`src/rtl/mux_nto1_arb.sv`:
```
// mux_nto1_arb: N-channel registered multiplexer with valid/ready handshake.
// Channel choice is an explicit select (mode_i=0) or round-robin (mode_i=1).
// One output register; a new beat can load in the cycle the old one drains.
// Optional: define MUX_LAST_LOCK_EN to hold round-robin on one channel until
// its in_last beat, so packets from different producers never interleave.
module mux_nto1_arb #(
  parameter  int N_CH   = 4,
  parameter  int DATA_W = 8,
  localparam int SEL_W  = $clog2(N_CH)
) (
  input  logic                   clk_i,
  input  logic                   rst_ni,
  input  logic                   mode_i,
  input  logic [SEL_W-1:0]       sel_i,
  input  logic [N_CH-1:0]        in_valid_i,
  input  logic [N_CH*DATA_W-1:0] in_data_i,
  input  logic [N_CH-1:0]        in_last_i,
  output logic [N_CH-1:0]        in_ready_o,
  output logic                   out_valid_o,
  output logic [DATA_W-1:0]      out_data_o,
  output logic [SEL_W-1:0]       out_ch_o,
  input  logic                   out_ready_i
);

  logic              out_valid_q;
  logic [DATA_W-1:0] out_data_q;
  logic [SEL_W-1:0]  out_ch_q;
  logic [SEL_W-1:0]  rr_ptr_q;
  logic [N_CH-1:0]   gnt;
  logic [SEL_W-1:0]  gnt_idx;
  logic              accept;
  logic              xfer;
  logic [SEL_W-1:0]  rr_next;

`ifdef MUX_LAST_LOCK_EN
  logic              lock_q;
  logic [SEL_W-1:0]  lock_ch_q;
`else
  logic              unused_last;
  assign unused_last = ^in_last_i;
`endif

  // Grant: one-hot (or zero) pick of the channel allowed to transfer.
  always_comb begin
    int idx;
    logic found;
    gnt     = '0;
    gnt_idx = '0;
    found   = 1'b0;
    idx     = 0;
    if (!mode_i) begin
      // out-of-range sel matches no channel, so nothing is granted
      for (int i = 0; i < N_CH; i++) begin
        if (sel_i == SEL_W'(i) && in_valid_i[i]) begin
          gnt[i]  = 1'b1;
          gnt_idx = SEL_W'(i);
        end
      end
`ifdef MUX_LAST_LOCK_EN
    end else if (lock_q) begin
      if (in_valid_i[lock_ch_q]) begin
        gnt[lock_ch_q] = 1'b1;
        gnt_idx        = lock_ch_q;
      end
`endif
    end else begin
      for (int off = 0; off < N_CH; off++) begin
        idx = int'(rr_ptr_q) + off;
        if (idx >= N_CH) idx = idx - N_CH;
        if (!found && in_valid_i[idx]) begin
          found        = 1'b1;
          gnt[idx]     = 1'b1;
          gnt_idx      = SEL_W'(idx);
        end
      end
    end
  end

  assign accept     = !out_valid_q || out_ready_i;
  // rst_ni gate keeps ready low while the async reset is held
  assign in_ready_o = gnt & {N_CH{accept && rst_ni}};
  assign xfer       = |(in_valid_i & in_ready_o);
  assign rr_next    = (gnt_idx == SEL_W'(N_CH-1)) ? '0 : gnt_idx + 1'b1;

  // Output register: load on input transfer, clear when drained.
  always_ff @(posedge clk_i or negedge rst_ni) begin
    if (!rst_ni) begin
      out_valid_q <= 1'b0;
      out_data_q  <= '0;
      out_ch_q    <= '0;
    end else if (xfer) begin
      out_valid_q <= 1'b1;
      out_data_q  <= in_data_i[gnt_idx*DATA_W +: DATA_W];
      out_ch_q    <= gnt_idx;
    end else if (out_ready_i) begin
      out_valid_q <= 1'b0;
    end
  end

`ifdef MUX_LAST_LOCK_EN
  // Arbiter state: lock on a non-last beat, release and advance on the last.
  always_ff @(posedge clk_i or negedge rst_ni) begin
    if (!rst_ni) begin
      rr_ptr_q  <= '0;
      lock_q    <= 1'b0;
      lock_ch_q <= '0;
    end else if (!mode_i) begin
      lock_q <= 1'b0;
    end else if (xfer) begin
      if (in_last_i[gnt_idx]) begin
        lock_q   <= 1'b0;
        rr_ptr_q <= rr_next;
      end else begin
        lock_q    <= 1'b1;
        lock_ch_q <= gnt_idx;
      end
    end
  end
`else
  // Round-robin pointer: moves past the winner on each arbitrated transfer.
  always_ff @(posedge clk_i or negedge rst_ni) begin
    if (!rst_ni)            rr_ptr_q <= '0;
    else if (mode_i && xfer) rr_ptr_q <= rr_next;
  end
`endif

  assign out_valid_o = out_valid_q;
  assign out_data_o  = out_data_q;
  assign out_ch_o    = out_ch_q;

endmodule

```
`config.mk`:
```
export PLATFORM = ihp-sg13g2
export DESIGN_NAME = mux_nto1_arb
export DESIGN_NICKNAME = d
export VERILOG_FILES = /design/src/rtl/mux_nto1_arb.sv
export SDC_FILE = /design/constraint.sdc
export NUM_CORES = 1
export LEC_CHECK = 0
export BUFFER_PORTS_ARGS = -buffer_cell sg13g2_buf_2
export CAP_MARGIN = 25
export CORE_AREA = 20 20 83 86
export DETAILED_ROUTE_END_ITERATION = 8
export DIE_AREA = 0 0 103 106
export GPL_ROUTABILITY_DRIVEN = 1
export PLACE_DENSITY_LB_ADDON = 0.3
export SYNTH_ARGS = -nofsm -noshare
export SYNTH_HDL_FRONTEND = slang
export SYNTH_SLANG_ARGS = --single-unit
export TNS_END_PERCENT = 10
```
`constraint.sdc`:
```
create_clock -name clk_i -period 2.1 [get_ports clk_i]
set_input_delay 0.21 -clock clk_i [delete_from_list [all_inputs] [get_ports clk_i]]
set_output_delay 0.21 -clock clk_i [all_outputs]
set_load 0.02 [all_outputs]
```
After elaboration in Yosys (flattened, before gate mapping). Index checks and enable logic that the tools add are counted.

Bits in registers: 13. Input port bits: 46. Output and inout port bits: 15.

Bitwise gates (word level): 5. Add/subtract/negate cells: 8. Magnitude comparators: 12. Reductions and logical operators: 21. Shift operators: 1. Equal/unequal tests: 4. Mux-type cells: 57.

Operator list (number): $mux 32 (8); $ge 32x1->1 const B (4); $lt 32x4->1 const B (4); $mux 4 (8); $shiftx 32x6->8 (1); $mux 1 (25); $mux 2 (8); $logic_and 1x1->1 (13); $or 4x4->4 (3); $sub 3x3->4 const B (3); $ge 3x3->1 const B (3); $and 4x4->4 (2); $bmux 1 s2 (4); $demux 1 s2 (4); $add 2x2->3 const B (2); $eq 2x2->1 const B (3); $logic_not 1->1 (4); $reduce_or 4->1 (1); $sub 2x3->4 const B (1); $add 2x1->3 const B (1); $ge 2x3->1 const B (1); $add 2x1->2 const B (1); $eq 2x1->1 const B (1); $logic_not 2->1 (1); 2 further kinds (2).

Longest topological paths before layout. Gate-level depths: netlist of run 1.

Word-level depth: 24. Gate-level depth with buffers: 10. Mapped depth without buffers: 7.

Worst setup path before layout of run 1. OpenSTA, ideal clock, no wires.

Kind: register to register. Start point: register rr_ptr_q[1]. End point: register out_data_q[0], in the netlist out_data_o[0]. Arrival time: 1.142 ns. Period minus slack after synthesis: 1.264 ns. Data required time: 1.978 ns. Stages on the path, launching flop included: 9. Slack: 0.836 ns. Library setup time: 0.122 ns. Path buffers: 2. Cell sequence: dfrbpq_1 > buf_8 > nand2b_1 > a21oi_1 > nor3_1 > a21o_2 > buf_2 > mux4_1 > mux2_1.

Longest elaborated chain between the ends: 23.

RTL lines: start, declared (line 28) `logic [SEL_W-1:0] rr_ptr_q;`; start signal, assigned (line 123) `else if (mode_i && xfer) rr_ptr_q <= rr_next;`; branches (longest 23 deep; another with $ge 32x1->1); end signal, assigned (line 93) `out_data_q <= in_data_i[gnt_idx*DATA_W +: DATA_W];`; end, declared (line 26) `logic [DATA_W-1:0] out_data_q;`.

Parallel ways; which one is timed is not known. The select of a mux whose other input is x is not followed. A chain may end at the register's enable or synchronous reset.

Final worst setup path of run 1.
Start point: register rr_ptr_q[1]. End point: register out_data_q[3], in the netlist out_data_o[3].

The elaborated chain is that of the path after synthesis.

==> impl.org, run 1 <==
** Run status
- The flow ran to the end, and the final reports show no timing, DRC or antenna violations.

** Clock tree
- Maximum level of the CTS H-tree :: 1
- Buffer cell driving the clock tree root :: buf_2
- After clock tree synthesis, the repair step resized 0 gates.
- Number of hold-repair buffers added at the cts stage :: 0
- TritonCTS clock tree :: built
- Clock edge transition at the registers on the reported setup and hold paths :: 0.07 ns
- The number of setup buffers added after CTS is 0.
- Clock sink count :: 13
- Buffer levels on the longest clock path :: 2
- In this run, CTS created clock tree buffers numbering 3.
- Clock latency on the worst-skew pair, taken at its later pin, is 0.17 ns.

** Worst setup path
- The worst register-to-register path ends at out_data_o[3].
- WS Path Type :: reg2reg
- The startpoint identified for the worst register-to-register timing path is rr_ptr_q[1].
- Arrival time of the worst setup path :: 1.72 ns
- In this run the worst path has a maximum fanout of 8.
- In this run the worst setup path begins at rr_ptr_q[1].
- The worst setup path is captured at a register.
- Worst Path Required :: 2.16 ns
- Worst setup slack for register-to-register paths :: 0.44 ns
- Kind of start point of the critical path :: register
- Depth of the worst register-to-register path :: 9

** STA
- Setup slack closes at 0.439 ns.
- Max-fanout violation count :: 0
- Setup repair after global routing left no endpoint under its margin.
- In the finished design, the share of the clock period the worst path needs comes to 0.791.
- The number of max-slew violations in the final report is 0.
- Slew at the pin with the worst max-slew slack :: 0.227 ns
- Timing would allow up to 0.602 GHz.
- Normalized max-slew margin :: 0.909
- # setup viols final :: 0
- On the final layout, the worst hold slack is 0.260 ns.
- Final critical path time including I/O delays and setup :: 1.66 ns
- After routing, the total negative slack on setup checks comes to 0 ns.
- Across the routed clock network, the largest skew measured is 0.00181 ns.
- The final-report hold violation count is 0.

** Die
- After floorplanning, the core was divided into 16 placement rows.
- Die Y :: 106 um
- Core region area :: 3770 um^2
- The floorplan step set the die width to 103 um.
- Well tap count :: 0
- For this design the top-level I/O count stands at 61.
- For this configuration, the core starts out at a cell density of 0.491.
- Total Die Area :: 10900 um^2

** Layout
- Layout area overhead :: 27.3%
- The net count of the finished layout is 213.
- For this run, the number of standard cells in the final layout without fillers is 166.
- Proportion of layout cells with a drive suffix above 1 :: 0.404
- Total inserted antenna cells :: 0
- Filler instances :: 215

** Power
- Worst vdd ir :: 3.80 mV
- Dividing total power by cell area gives a power density of 477 nW/um^2.
- For this design the static power due to leakage is 99.3 nW.

** Routing
- Routed wirelength normalized by instance count :: 26.9 um
- Number of DRC markers after the initial detailed-route iteration :: 49
- Via density per instance :: 5.61
- Summed over all nets, wire length on Metal3 after detailed routing comes to 1610 um.
- Summed over all layers, the routed wires come to 4470 um.
- The detail route stage leaves a number of antenna-violating nets equal to 0.
- Via Count :: 931
- Detailed-routing iteration count for the pre-antenna-repair pass :: 4
- Detailed routing placed a total of 28 um of wire on Metal4.
- Sum of routed wire segments on Metal2 :: 2830 um
- DRC violations left :: 0

** Place
- Post-placement setup slack :: 0.393 ns
- The number of placed instances, taps included, is 162.
- Last weighted congestion value of the routability-driven placer :: 0.550
- Final HPWL from detailed placement :: 3870 um
- In this run the tool buffered the top-level ports with 56 buffer cells.

** Worst hold path
- The worst hold path terminates at out_valid_o.
- Start point of the worst hold path :: out_ready_i
- The path class of the tightest hold or removal check is in2reg.
- Counting instances, the worst hold path has a depth of 3.

** Global routing
- Maximum number of pins on one net before global-route repair :: 9
- Aggregate global-route resource usage :: 0.0581
- Initial antenna violation count :: 0
- The via count of the first global-routing pass is 986.
- The first global-routing pass estimated 6780 um of wire.
- Total congestion overflow after global routing :: 0

** Run
- Max_cap viols :: 0

** Logic synthesis
- For this run, the number of Yosys warnings is 1.
- The number of nets handed over by synthesis was 149.
- Dominant synthesized flop cell :: dfrbpq_1
- Counting flops and latches in the post-synthesis netlist gives 13.
- By area the synthesized netlist is led by dfrbpq_1 34%, mux4_1 16%, mux2_1 9.8%, o21ai_1 4.9%, buf_8 3.8%.
- The biggest area contributor in the post-synthesis netlist is dfrbpq_1.
- Counting every instance in the synthesized netlist gives 103.
- Top post-synthesis cells by count :: 13 x dfrbpq_1, 10 x mux2_1, 10 x o21ai_1, 8 x mux4_1
- The share of synthesized area in the top cell type comes to 0.343.
- The share of the Yosys chip area taken by registers is 0.343.
- Each instance of the synthesized netlist takes up on average 18.0 um^2.
- Cell variety after synth :: 27
- After synthesis the cells add up to 1850 um^2.
- Yosys instantiated no cell more often than dfrbpq_1.
[flip-flops by register name, summed over array words and instances, names as in the netlist]
name,flops
out_ch_o,2
rr_ptr_q,2
out_data_o,8
out_valid_o,1
[report_power, final]
group          switching, mW  internal (mW)  total [mW]
clock network         0.0492         0.0302      0.0794
logic                  0.247          0.268       0.515
registers             0.0380          0.493       0.531
[worst max path at each step]
stage	to	slack, ns	depth (start not counted)
final	out_data_o[3]	0.44	9
after floorplan	out_data_o[0]	0.84	8
after global placement	out_data_o[6]	0.43	10
after global routing	out_data_o[3]	0.31	9
after detailed placement	out_data_o[3]	0.39	10
after CTS	out_data_o[3]	0.46	9
[per-layer routing]
| metal | GRT usage | share of wire | vias up |
|---|---|---|---|
| Metal4 | 0 | 0.0063 | 0 |
| Metal5 | 0 | 0 | - |
| Metal3 | 0.0764 | 0.36 | 6 |
| Metal1 | - | - | 520 |
| Metal2 | 0.171 | 0.63 | 405 |
[per-stage QoR]
stage | power [mW] | instance area (um^2) | utilization
after detailed placement | 1.06 | 2330 | 0.617
final | 1.13 | 2360 | 0.625
after global placement | 1.05 | 2330 | 0.617
after floorplan | 0.913 | 1850 | -
after global routing | 1.19 | 2360 | 0.625
after CTS | 1.14 | 2360 | 0.625
[area by class of cell]
type / count / area, um^2 / share of cell area
clock buffers: 3 / 27.2 / 0.0115
clock inverters: 1 / 5.44 / 0.00231
flip-flops and latches: 13 / 637 / 0.270
inverters: 4 / 21.8 / 0.00922
multi-input cells: 81 / 1100 / 0.467
repair buffers: 64 / 568 / 0.241
[worst max-delay path, stage by stage (launching register included)]
cell and delay (ns):
dfrbpq_1 0.22, buf_1 0.16, nand2_1 0.10, or3_1 0.17
a21oi_2 0.08, o21ai_1 0.12, nand2b_2 0.15, a21oi_2 0.12
buf_1 0.23, mux2_1 0.21
[kinds of logic (layout without fill, tap and decap cells)]
family / after synthesis / after routing / share of synthesized area
AOI/OAI and AO/OA: 27 / 27 / 0.155
buffers and inverters: 9 / 72 / 0.0626
DFF: 13 / 13 / 0.343
and+or+nand+nor: 36 / 36 / 0.177
muxes: 18 / 18 / 0.262
[placed cells by master, fill, tap and decap left out, types with 6 or more instances in the layout]
cell type / count
buf_2: 60
dfrbpq_1: 13
o21ai_1: 10
mux2_1: 10
mux4_1: 8
nand2b_1: 7
a21oi_1: 7
buf_1: 7
nand2_1: 6
No activity file was read; power rests on OpenSTA's default activity.
==> run 2: changes to the inputs <==
- CORE_AREA: 20 20 83 86 -> default
- CORE_MARGIN: default -> 20
- CORE_UTILIZATION: default -> 47
- DIE_AREA: 0 0 103 106 -> default
- clock period: 2.1 -> 1.66 ns (I/O delays scaled with it)
==> impl.org, run 2 (synthesis results as in run 1) <==
** Layout
- Layout Cell Area excl Fill :: 2370 um^2 (+0.31%)
- The final net count came to 213 (unchanged).
- Proportion of layout cells with a drive suffix above 1 :: 0.410 (+0.00602)
- The share of the core filled with cells in the final layout came to 0.669 (+0.0438).
- Number of flip-flops under the largest register name :: 8 (unchanged)
- Leaving out fill and tap cells, the most frequent cell in the layout is buf_2.
- The count of antenna diodes in the layout was 0 (unchanged).
- Layout area overhead :: 27.7%
- In the layout the commonest cells are 60 x buf_2, 13 x dfrbpq_1, 10 x o21ai_1, 10 x mux2_1, 8 x mux4_1.

** Die
- The I/O pin count came to 61 (unchanged).
- Die span in x :: 103 um (-0.18%)
- Die Y :: 103 um (-3.0%)
- Total Die Area :: 10600 um^2 (-3.2%)
- The tapcell count is 0 (unchanged).
- Placement Rows :: 15 (-1)
- The starting utilization of the core area was 0.524 (+0.0328).
- Core region area :: 3540 um^2 (-6.2%)

** Worst setup path
- The data required time at the worst endpoint came to 1.73 ns (-0.43 ns).
- STA classifies the critical path startpoint as a register.
- The worst setup path is captured at a register.
- The register-to-register path setup slack is 0.14 ns (-0.30 ns).
- The worst register-to-register path begins at rr_ptr_q[1].
- Counting stages on the worst path, the most repeated cell is a21oi_2.
- The slowest stage of the critical path is the dfrbpq_1 cell.
- Launching instance or port of the critical path :: rr_ptr_q[1]
- The arrival time of data at the critical path endpoint came to 1.59 ns (-0.13 ns).
- The count of buffering cells on the critical path with inverters included is 3 (+1).
- Series of cell instances along the critical path :: buf_1 > inv_1 > nand4_1 > a21oi_2 > o21ai_1 > nand2b_2 > a21oi_2 > buf_2 > mux2_1
- The maximum fanout encountered on the critical timing path came to 8 (unchanged).
- WS Path Type :: reg2reg
- The highest cell delay on the worst timing path came to 0.24 ns (about the same).
- In this design, the largest share of critical-path delay is due to buffers and inverters.

** Global routing
- Total congestion overflow after global routing :: 0 (unchanged)
- Initial antenna violation count :: 0 (unchanged)
- The via count of the first global-routing pass was 1076 (+9.1%).
- The global router's overall resource usage was 0.0622 (+0.00413).
- The maximum number of pins on one net before global-route repair was 9 (unchanged).
- The wire length of the first global-routing pass was 7190 um (+6.1%).

** Power
- The overall power of the completed layout is 1.44 mW (+28%).
- The ratio of total power to cell area came to 608 nW/um^2 (+28%).
- Leakage dissipation :: 88.5 nW (-11%)
- Worst vdd ir :: 5.43 mV (+43%)

** Routing
- The total number of vias came to 1017 (+9.2%).
- Number of DRC markers after the initial detailed-route iteration :: 57 (+16%)
- The number of antenna-violating nets in the routed design is 0 (unchanged).
- Routed wirelength normalized by instance count :: 28.9 um (+7.4%)
- The Metal4 wire length came to 70 um (+150%).
- The Metal3 wire length came to 1830 um (+14%).
- Via density per instance :: 6.13 (+9.2%)
- The sum of routed wire segments on Metal2 came to 2900 um (+2.2%).
- Detailed-routing iteration count for the pre-antenna-repair pass :: 4 (unchanged)
- The total wire length after detailed routing was 4800 um (+7.4%).
- The number of remaining DRC errors is 0 (unchanged).

** Clock tree
- Clock edge transition at the registers on the reported setup and hold paths :: 0.07 ns (about the same)
- The cts-stage hold buffer count is 0 (unchanged).
- Buffer levels on the longest clock path :: 2 (unchanged)
- The total CTS buffers is 3 (unchanged).
- The total clock sinks came to 13 (unchanged).
- The CTS H-tree depth was 1 (unchanged).
- The post-cts resize count came to 0 (unchanged).
- The insertion delay to the later sink of the worst-skew pair came to 0.17 ns (about the same).
- The root buffer cell chosen for the clock tree is buf_2.
- TritonCTS built the clock tree.
- Post CTS Setup Buffer Count :: 0 (unchanged)

** Run status
- Status :: finished, final reports clean

** STA
- The number of max-slew violations in the final report is 0 (unchanged).
- Largest clock skew in the final design :: 0.00152 ns (-0.000284 ns)
- Final critical path time including I/O delays and setup :: 1.52 ns (-0.137 ns)
- Slew at the pin with the worst max-slew slack :: 0.247 ns (+0.0193 ns)
- The sum of negative setup slack is 0 ns (unchanged).
- The final-report hold violation count came to 0 (unchanged).
- The number of max-fanout violations in the final report is 0 (unchanged).
- Achievable clock frequency :: 0.656 GHz (+9.0%)
- Setup repair after global routing left no endpoint under its margin.
- The share of the clock period used by the worst path after layout was 0.918 (+0.127).
- The worst slew margin relative to its limit was 0.902 (-0.00770).
- The count of endpoints failing setup in the final report is 0 (unchanged).

** Place
- Placed standard-cell area :: 2340 um^2 (+0.31%)
- The number of input and output port buffers inserted was 56 (unchanged).
- Last weighted congestion value of the routability-driven placer :: 0.562 (+2.2%)
- The half-perimeter wire length of the detailed placement result is 4070 um (+5.2%).

** Worst hold path
- The worst hold path begins at out_ready_i.
- Min-delay worst type :: in2reg

** Run
- The reported max-cap violation count was 0 (unchanged).
==> run 2: cell count changes in the layout (fill, tap and decap cells not counted) <==
| cell | delta |
|---|---|
| buf_1 | -1 |
| buf_4 | +1 |
==> run 2: per-layer routing <==
| metal | GRT usage | part of all wire |
|---|---|---|
| Metal5 | 0 | 0 |
| Metal4 | 0 | 0.015 |
| Metal3 | 0.0916 | 0.38 |
| Metal2 | 0.167 | 0.60 |
==> run 2: final cells by class <==
cell class | instances | area (um^2)
Clock inverter | 1 | 5.44
Multi-Input combinational cell | 81 | 1100
Timing Repair Buffer | 64 | 575
Sequential cell | 13 | 637
Clock buffer | 3 | 27.2
Fill cell | 186 | 1170
Inverter | 4 | 21.8
==> run 2: path summary, 6_finish.rpt <==
check	cells after the start	endpoint
min in group asynchronous	1	out_ch_o[0]
setup reg to reg	9	out_data_o[4]
hold reg to reg	2	out_ch_o[1]
max in group asynchronous	2	out_data_o[0]
setup / recovery	9	out_data_o[4]
hold / removal	3	out_valid_o
==> run 2: power by group <==
part	internal, mW	total, mW	switching (mW)
logic	0.342	0.654	0.312
registers	0.624	0.684	0.0598
clock network	0.0382	0.102	0.0636
total	1.00	1.44	0.435
==> run 2: worst register-to-register path, delay by kind of cell, from the launching register on <==
| kind | cells | stage delay (ns) |
|---|---|---|
| AOI/OAI and AO/OA | 3 | 0.30 |
| buffers and inverters | 3 | 0.40 |
| DFF | 1 | 0.24 |
| muxes | 1 | 0.19 |
| and+or+nand+nor | 2 | 0.28 |
==> run 2: per-stage QoR <==
step,hold WS [ns],instances,setup slack (ns)
2_1_floorplan,0.263,103,0.396
3_3_place_gp,0.286,162,0.209
3_5_place_dp,0.289,162,0.185
4_1_cts,0.203,166,0.161
5_1_grt,0.198,166,0.0353
6_report,0.209,166,0.136
==> run 3: changes to the inputs <==
- ABC_AREA: default -> 1
- CORE_ASPECT_RATIO: default -> 1.1
- CORE_UTILIZATION: 47 -> 52
==> impl.org, run 3 <==
** Run status
- The flow ran to the end, and the final reports show no timing, DRC or antenna violations.

** Global routing
- The initial antenna violation count is 0 (unchanged).
- The via count of the first global-routing pass came to 1564 (+45%).
- The global router's overall resource usage is 0.0721 (+0.00985).
- First-pass GRT wire length :: 9660 um (+34%)
- Maximum number of pins on one net before global-route repair :: 9 (unchanged)
- Total congestion overflow after global routing :: 0 (unchanged)

** Clock tree
- The total clock sinks came to 13 (unchanged).
- Buffer levels on the longest clock path :: 2 (unchanged)
- Clock insertion delay at the later pin of the skew report :: 0.18 ns (about the same)
- Clock edge transition at the registers on the reported setup and hold paths :: 0.07 ns (about the same)
- TritonCTS built the clock tree.
- Number of hold-repair buffers added at the cts stage :: 0 (unchanged)
- The total CTS buffers is 3 (unchanged).
- Maximum level of the CTS H-tree :: 1 (unchanged)
- In this run the clock root is driven by a buf_2.

** Layout
- Filler instances :: 243 (+31%)
- The final instance count without filler cells came to 319 (+92%).
- Compared with the post-synthesis result, the final layout area differs by 34.4%.
- FF/Latch Area :: 639 um^2 (+0.28%)
- The share of layout cells above drive strength 1 was 0.426 (+0.0167).
- Total inserted antenna cells :: 0 (unchanged)
- The final net count came to 366 (+72%).
- Top library cells by usage in the layout, fill and taps aside :: 72 x buf_2, 61 x nand2_1, 27 x nand2_2
- Multi-input gate area :: 1790 um^2 (+62%)
- The library cell used most frequently in the layout, excluding fill and tap cells, is buf_2.
- Final design utilization :: 0.761 (+0.0914)
- Number of flip-flops under the largest register name :: 8 (unchanged)

** Run
- Max_cap viols :: 0 (unchanged)

** Logic synthesis
- The number of nets in the synthesized netlist came to 275 (+85%).
- Ranked by total cell area, the synthesized netlist is headed by dfrbpq_1 25%, nand2_1 22%, nand3_1 8.5%, nand2b_2 6.2%, nor2_1 5.1%.
- The biggest area contributor in the post-synthesis netlist is dfrbpq_1.
- Among all flip-flop cells after synthesis, the most frequent one is dfrbpq_1.
- The unique cell type count in the Yosys netlist came to 22 (-19%).
- Flip-flop and latch count after synthesis :: 13 (unchanged)
- Sequential area share after synthesis :: 0.248 (-0.0956)
- The commonest cells after synthesis are 77 x nand2_1, 24 x nand3_1, 18 x nor2_1, 17 x inv_1, 14 x nand2b_1.
- The synthesized area per cell was 11.2 um^2 (-38%).
- The synthesized area was 2570 um^2 (+39%).
- The instance count of the mapped netlist was 229 (+120%).
- Number of warnings reported in the yosys synthesis log :: 1 (unchanged)
- The area fraction of the dominant cell type after synthesis was 0.248 (-0.0956).
- Yosys instantiated no cell more often than nand2_1.

** Die
- Placement Rows :: 18 (+3)
- The I/O pin count is 61 (unchanged).
- Die Y :: 114 um (+11%)
- The die extent in x is 107 um (+4.1%).
- Initial core utilization :: 0.566 (+0.0418)
- The tapcell count was 0 (unchanged).
- The full die area is 12200 um^2 (+15%).
- Core region area :: 4540 um^2 (+28%)

** Power
- Part of the power in registers :: 0.306 (-0.169)
- Clock power frac :: 0.045 (-0.026)
- Net switching power :: 967 uW (+120%)
- Switching power share of the total :: 0.429 (+0.126)
- The internal power came to 1.29 mW (+28%).
- The part of the power in combinational logic came to 0.650 (+0.196).
- The leakage power was 88.6 nW (about the same).
- The ratio of total power to cell area is 653 nW/um^2 (+7.5%).
- Worst vdd ir :: 6.69 mV (+23%)

** Worst setup path
- The data required time at the worst endpoint was 1.72 ns (about the same).
- Depth of the worst register-to-register path :: 16 (+7)
- The arrival time of data at the critical path endpoint is 1.68 ns (+0.09 ns).
- Capturing element type of the critical path :: register
- Kind of start point of the critical path :: register
- The maximum fanout encountered on the critical timing path came to 6 (-2).
- In this run the critical register-to-register path is launched from rr_ptr_q[0].
- Tracing the worst setup path back leads to its startpoint at rr_ptr_q[0].
- WS Path Type :: reg2reg

** STA
- The share of the clock period used by the worst path after layout was 0.978 (+0.0601).
- # setup viols final :: 0 (unchanged)
- The minimum clock period is 1.62 ns (+0.0998 ns).
- Largest clock skew in the final design :: 0.00866 ns (+0.00714 ns)
- Hold Violations, Final :: 0 (unchanged)
- The transition at the pin with the smallest max-transition slack is 0.353 ns (+0.107 ns).
- Max-fanout violation count :: 0 (unchanged)
- The number of max-slew violations in the final report came to 0 (unchanged).
- Setup repair after global routing could not meet its margin everywhere.
- The maximum achievable frequency came to 0.616 GHz (-6.1%).
- The worst slew margin relative to its limit was 0.859 (-0.0426).

** Place
- Last weighted congestion value of the routability-driven placer :: 0.577 (+2.7%)
- Final HPWL from detailed placement :: 5100 um (+26%)
- The number of input and output port buffers inserted was 56 (unchanged).
- Count of placed standard cells including taps :: 304 (+88%)

** Worst hold path
- The tightest min-delay check is of the in2reg type.
- Hold Path Stages :: 2 (-1)
- Start point of the worst hold path :: out_ready_i

** Routing
- The DRC violation total after the first TritonRoute iteration is 115 (+100%).
- The via count normalized by instance count came to 5.27 (-14%).
- Via Count :: 1680 (+65%)
- The number of antenna-violating nets in the routed design is 0 (unchanged).
- Detailed-routing iteration count for the pre-antenna-repair pass :: 4 (unchanged)
- Routed wire length :: 6470 um (+35%)
- Routed wirelength normalized by instance count :: 20.3 um (-30%)
- DRC violations left :: 0 (unchanged)
run 3: changes by cell type in the layout (fill, tap and decap cells not counted), sizes merged, moves of 10 or more:
cell,previous run,this run
mux2,10,0
nand2b,8,25
nand2,7,88
nand3,1,24
buf,67,96
inv,5,21
nor2,3,22
run 3: final timing paths:
check | to | slack [ns]
worst min-delay path | out_valid_o | 0.13
worst min register to register | out_data_o[2] | 0.30
max in group asynchronous | out_data_o[4] | 1.16
worst max register to register | rr_ptr_q[0] | 0.04
worst max-delay path | rr_ptr_q[0] | 0.04
min in group asynchronous | rr_ptr_q[0] | 0.21
run 3: per-stage QoR:
step           setup slack (ns)  instance area (um^2)  hold WS, ns  power [mW]  setup TNS, ns
3_5_place_dp            -0.0310                  3180        0.285        1.93        -0.0310
3_3_place_gp             0.0300                  3180        0.282        1.90              0
5_1_grt                 -0.0876                  3450        0.121        2.43         -0.921
2_1_floorplan             0.141                  2570        0.248        1.60              0
6_report                 0.0362                  3450        0.134        2.26              0
4_1_cts                -0.00294                  3230        0.126        2.04       -0.00294
run 3: worst max-delay path, stage by stage, from the launching register on:
cell,delay (ns)
dfrbpq_2,0.21
buf_2,0.11
xnor2_1,0.13
nand2_1,0.09
nand2_2,0.09
buf_1,0.10
nor3_1,0.04
nor2b_1,0.06
nand3_1,0.11
nand2_2,0.06
a21oi_2,0.07
nor2_2,0.08
nand2_2,0.11
buf_2,0.11
nand2_2,0.04
nand2_1,0.06
nand2_1,0.04
run 3: layout make-up:
| cell class | count | share of cell area |
|---|---|---|
| Inverter | 20 | 0.0357 |
| Multi-Input combinational cell | 189 | 0.517 |
| Clock inverter | 1 | 0.00158 |
| Timing Repair Buffer | 93 | 0.253 |
| Clock buffer | 3 | 0.00788 |
| Sequential cell | 13 | 0.185 |
run 3: timing repair:
action,in CTS,in global routing
setup buffers,2,9
gates resized for setup,1,40
endpoints found under the setup margin,5,17
hold endpoints to repair,0,0
pin swaps,2,12
run 3: power groups by stage:
stage	Sequential (mW)	Clock, mW	Combinational (mW)
floorplan	0.765	0	0.831
global placement	0.692	0	1.21
detailed placement	0.694	0	1.24
CTS	0.687	0.103	1.25
global route	0.702	0.111	1.61
finish	0.689	0.101	1.47
run 3: cells by family after synthesis:
logic type,after synthesis,synth area share
flip-flops,13,0.248
AND/OR/NAND/NOR,177,0.607
buffers and inverters,27,0.0989
XOR/XNOR,1,0.00565
AO/OA/AOI/OAI,11,0.0410
run 3: metal layers:
layer	wire (um)	track usage
Metal5	0	0
Metal4	258	0
Metal3	2500	0.103
Metal2	3710	0.197
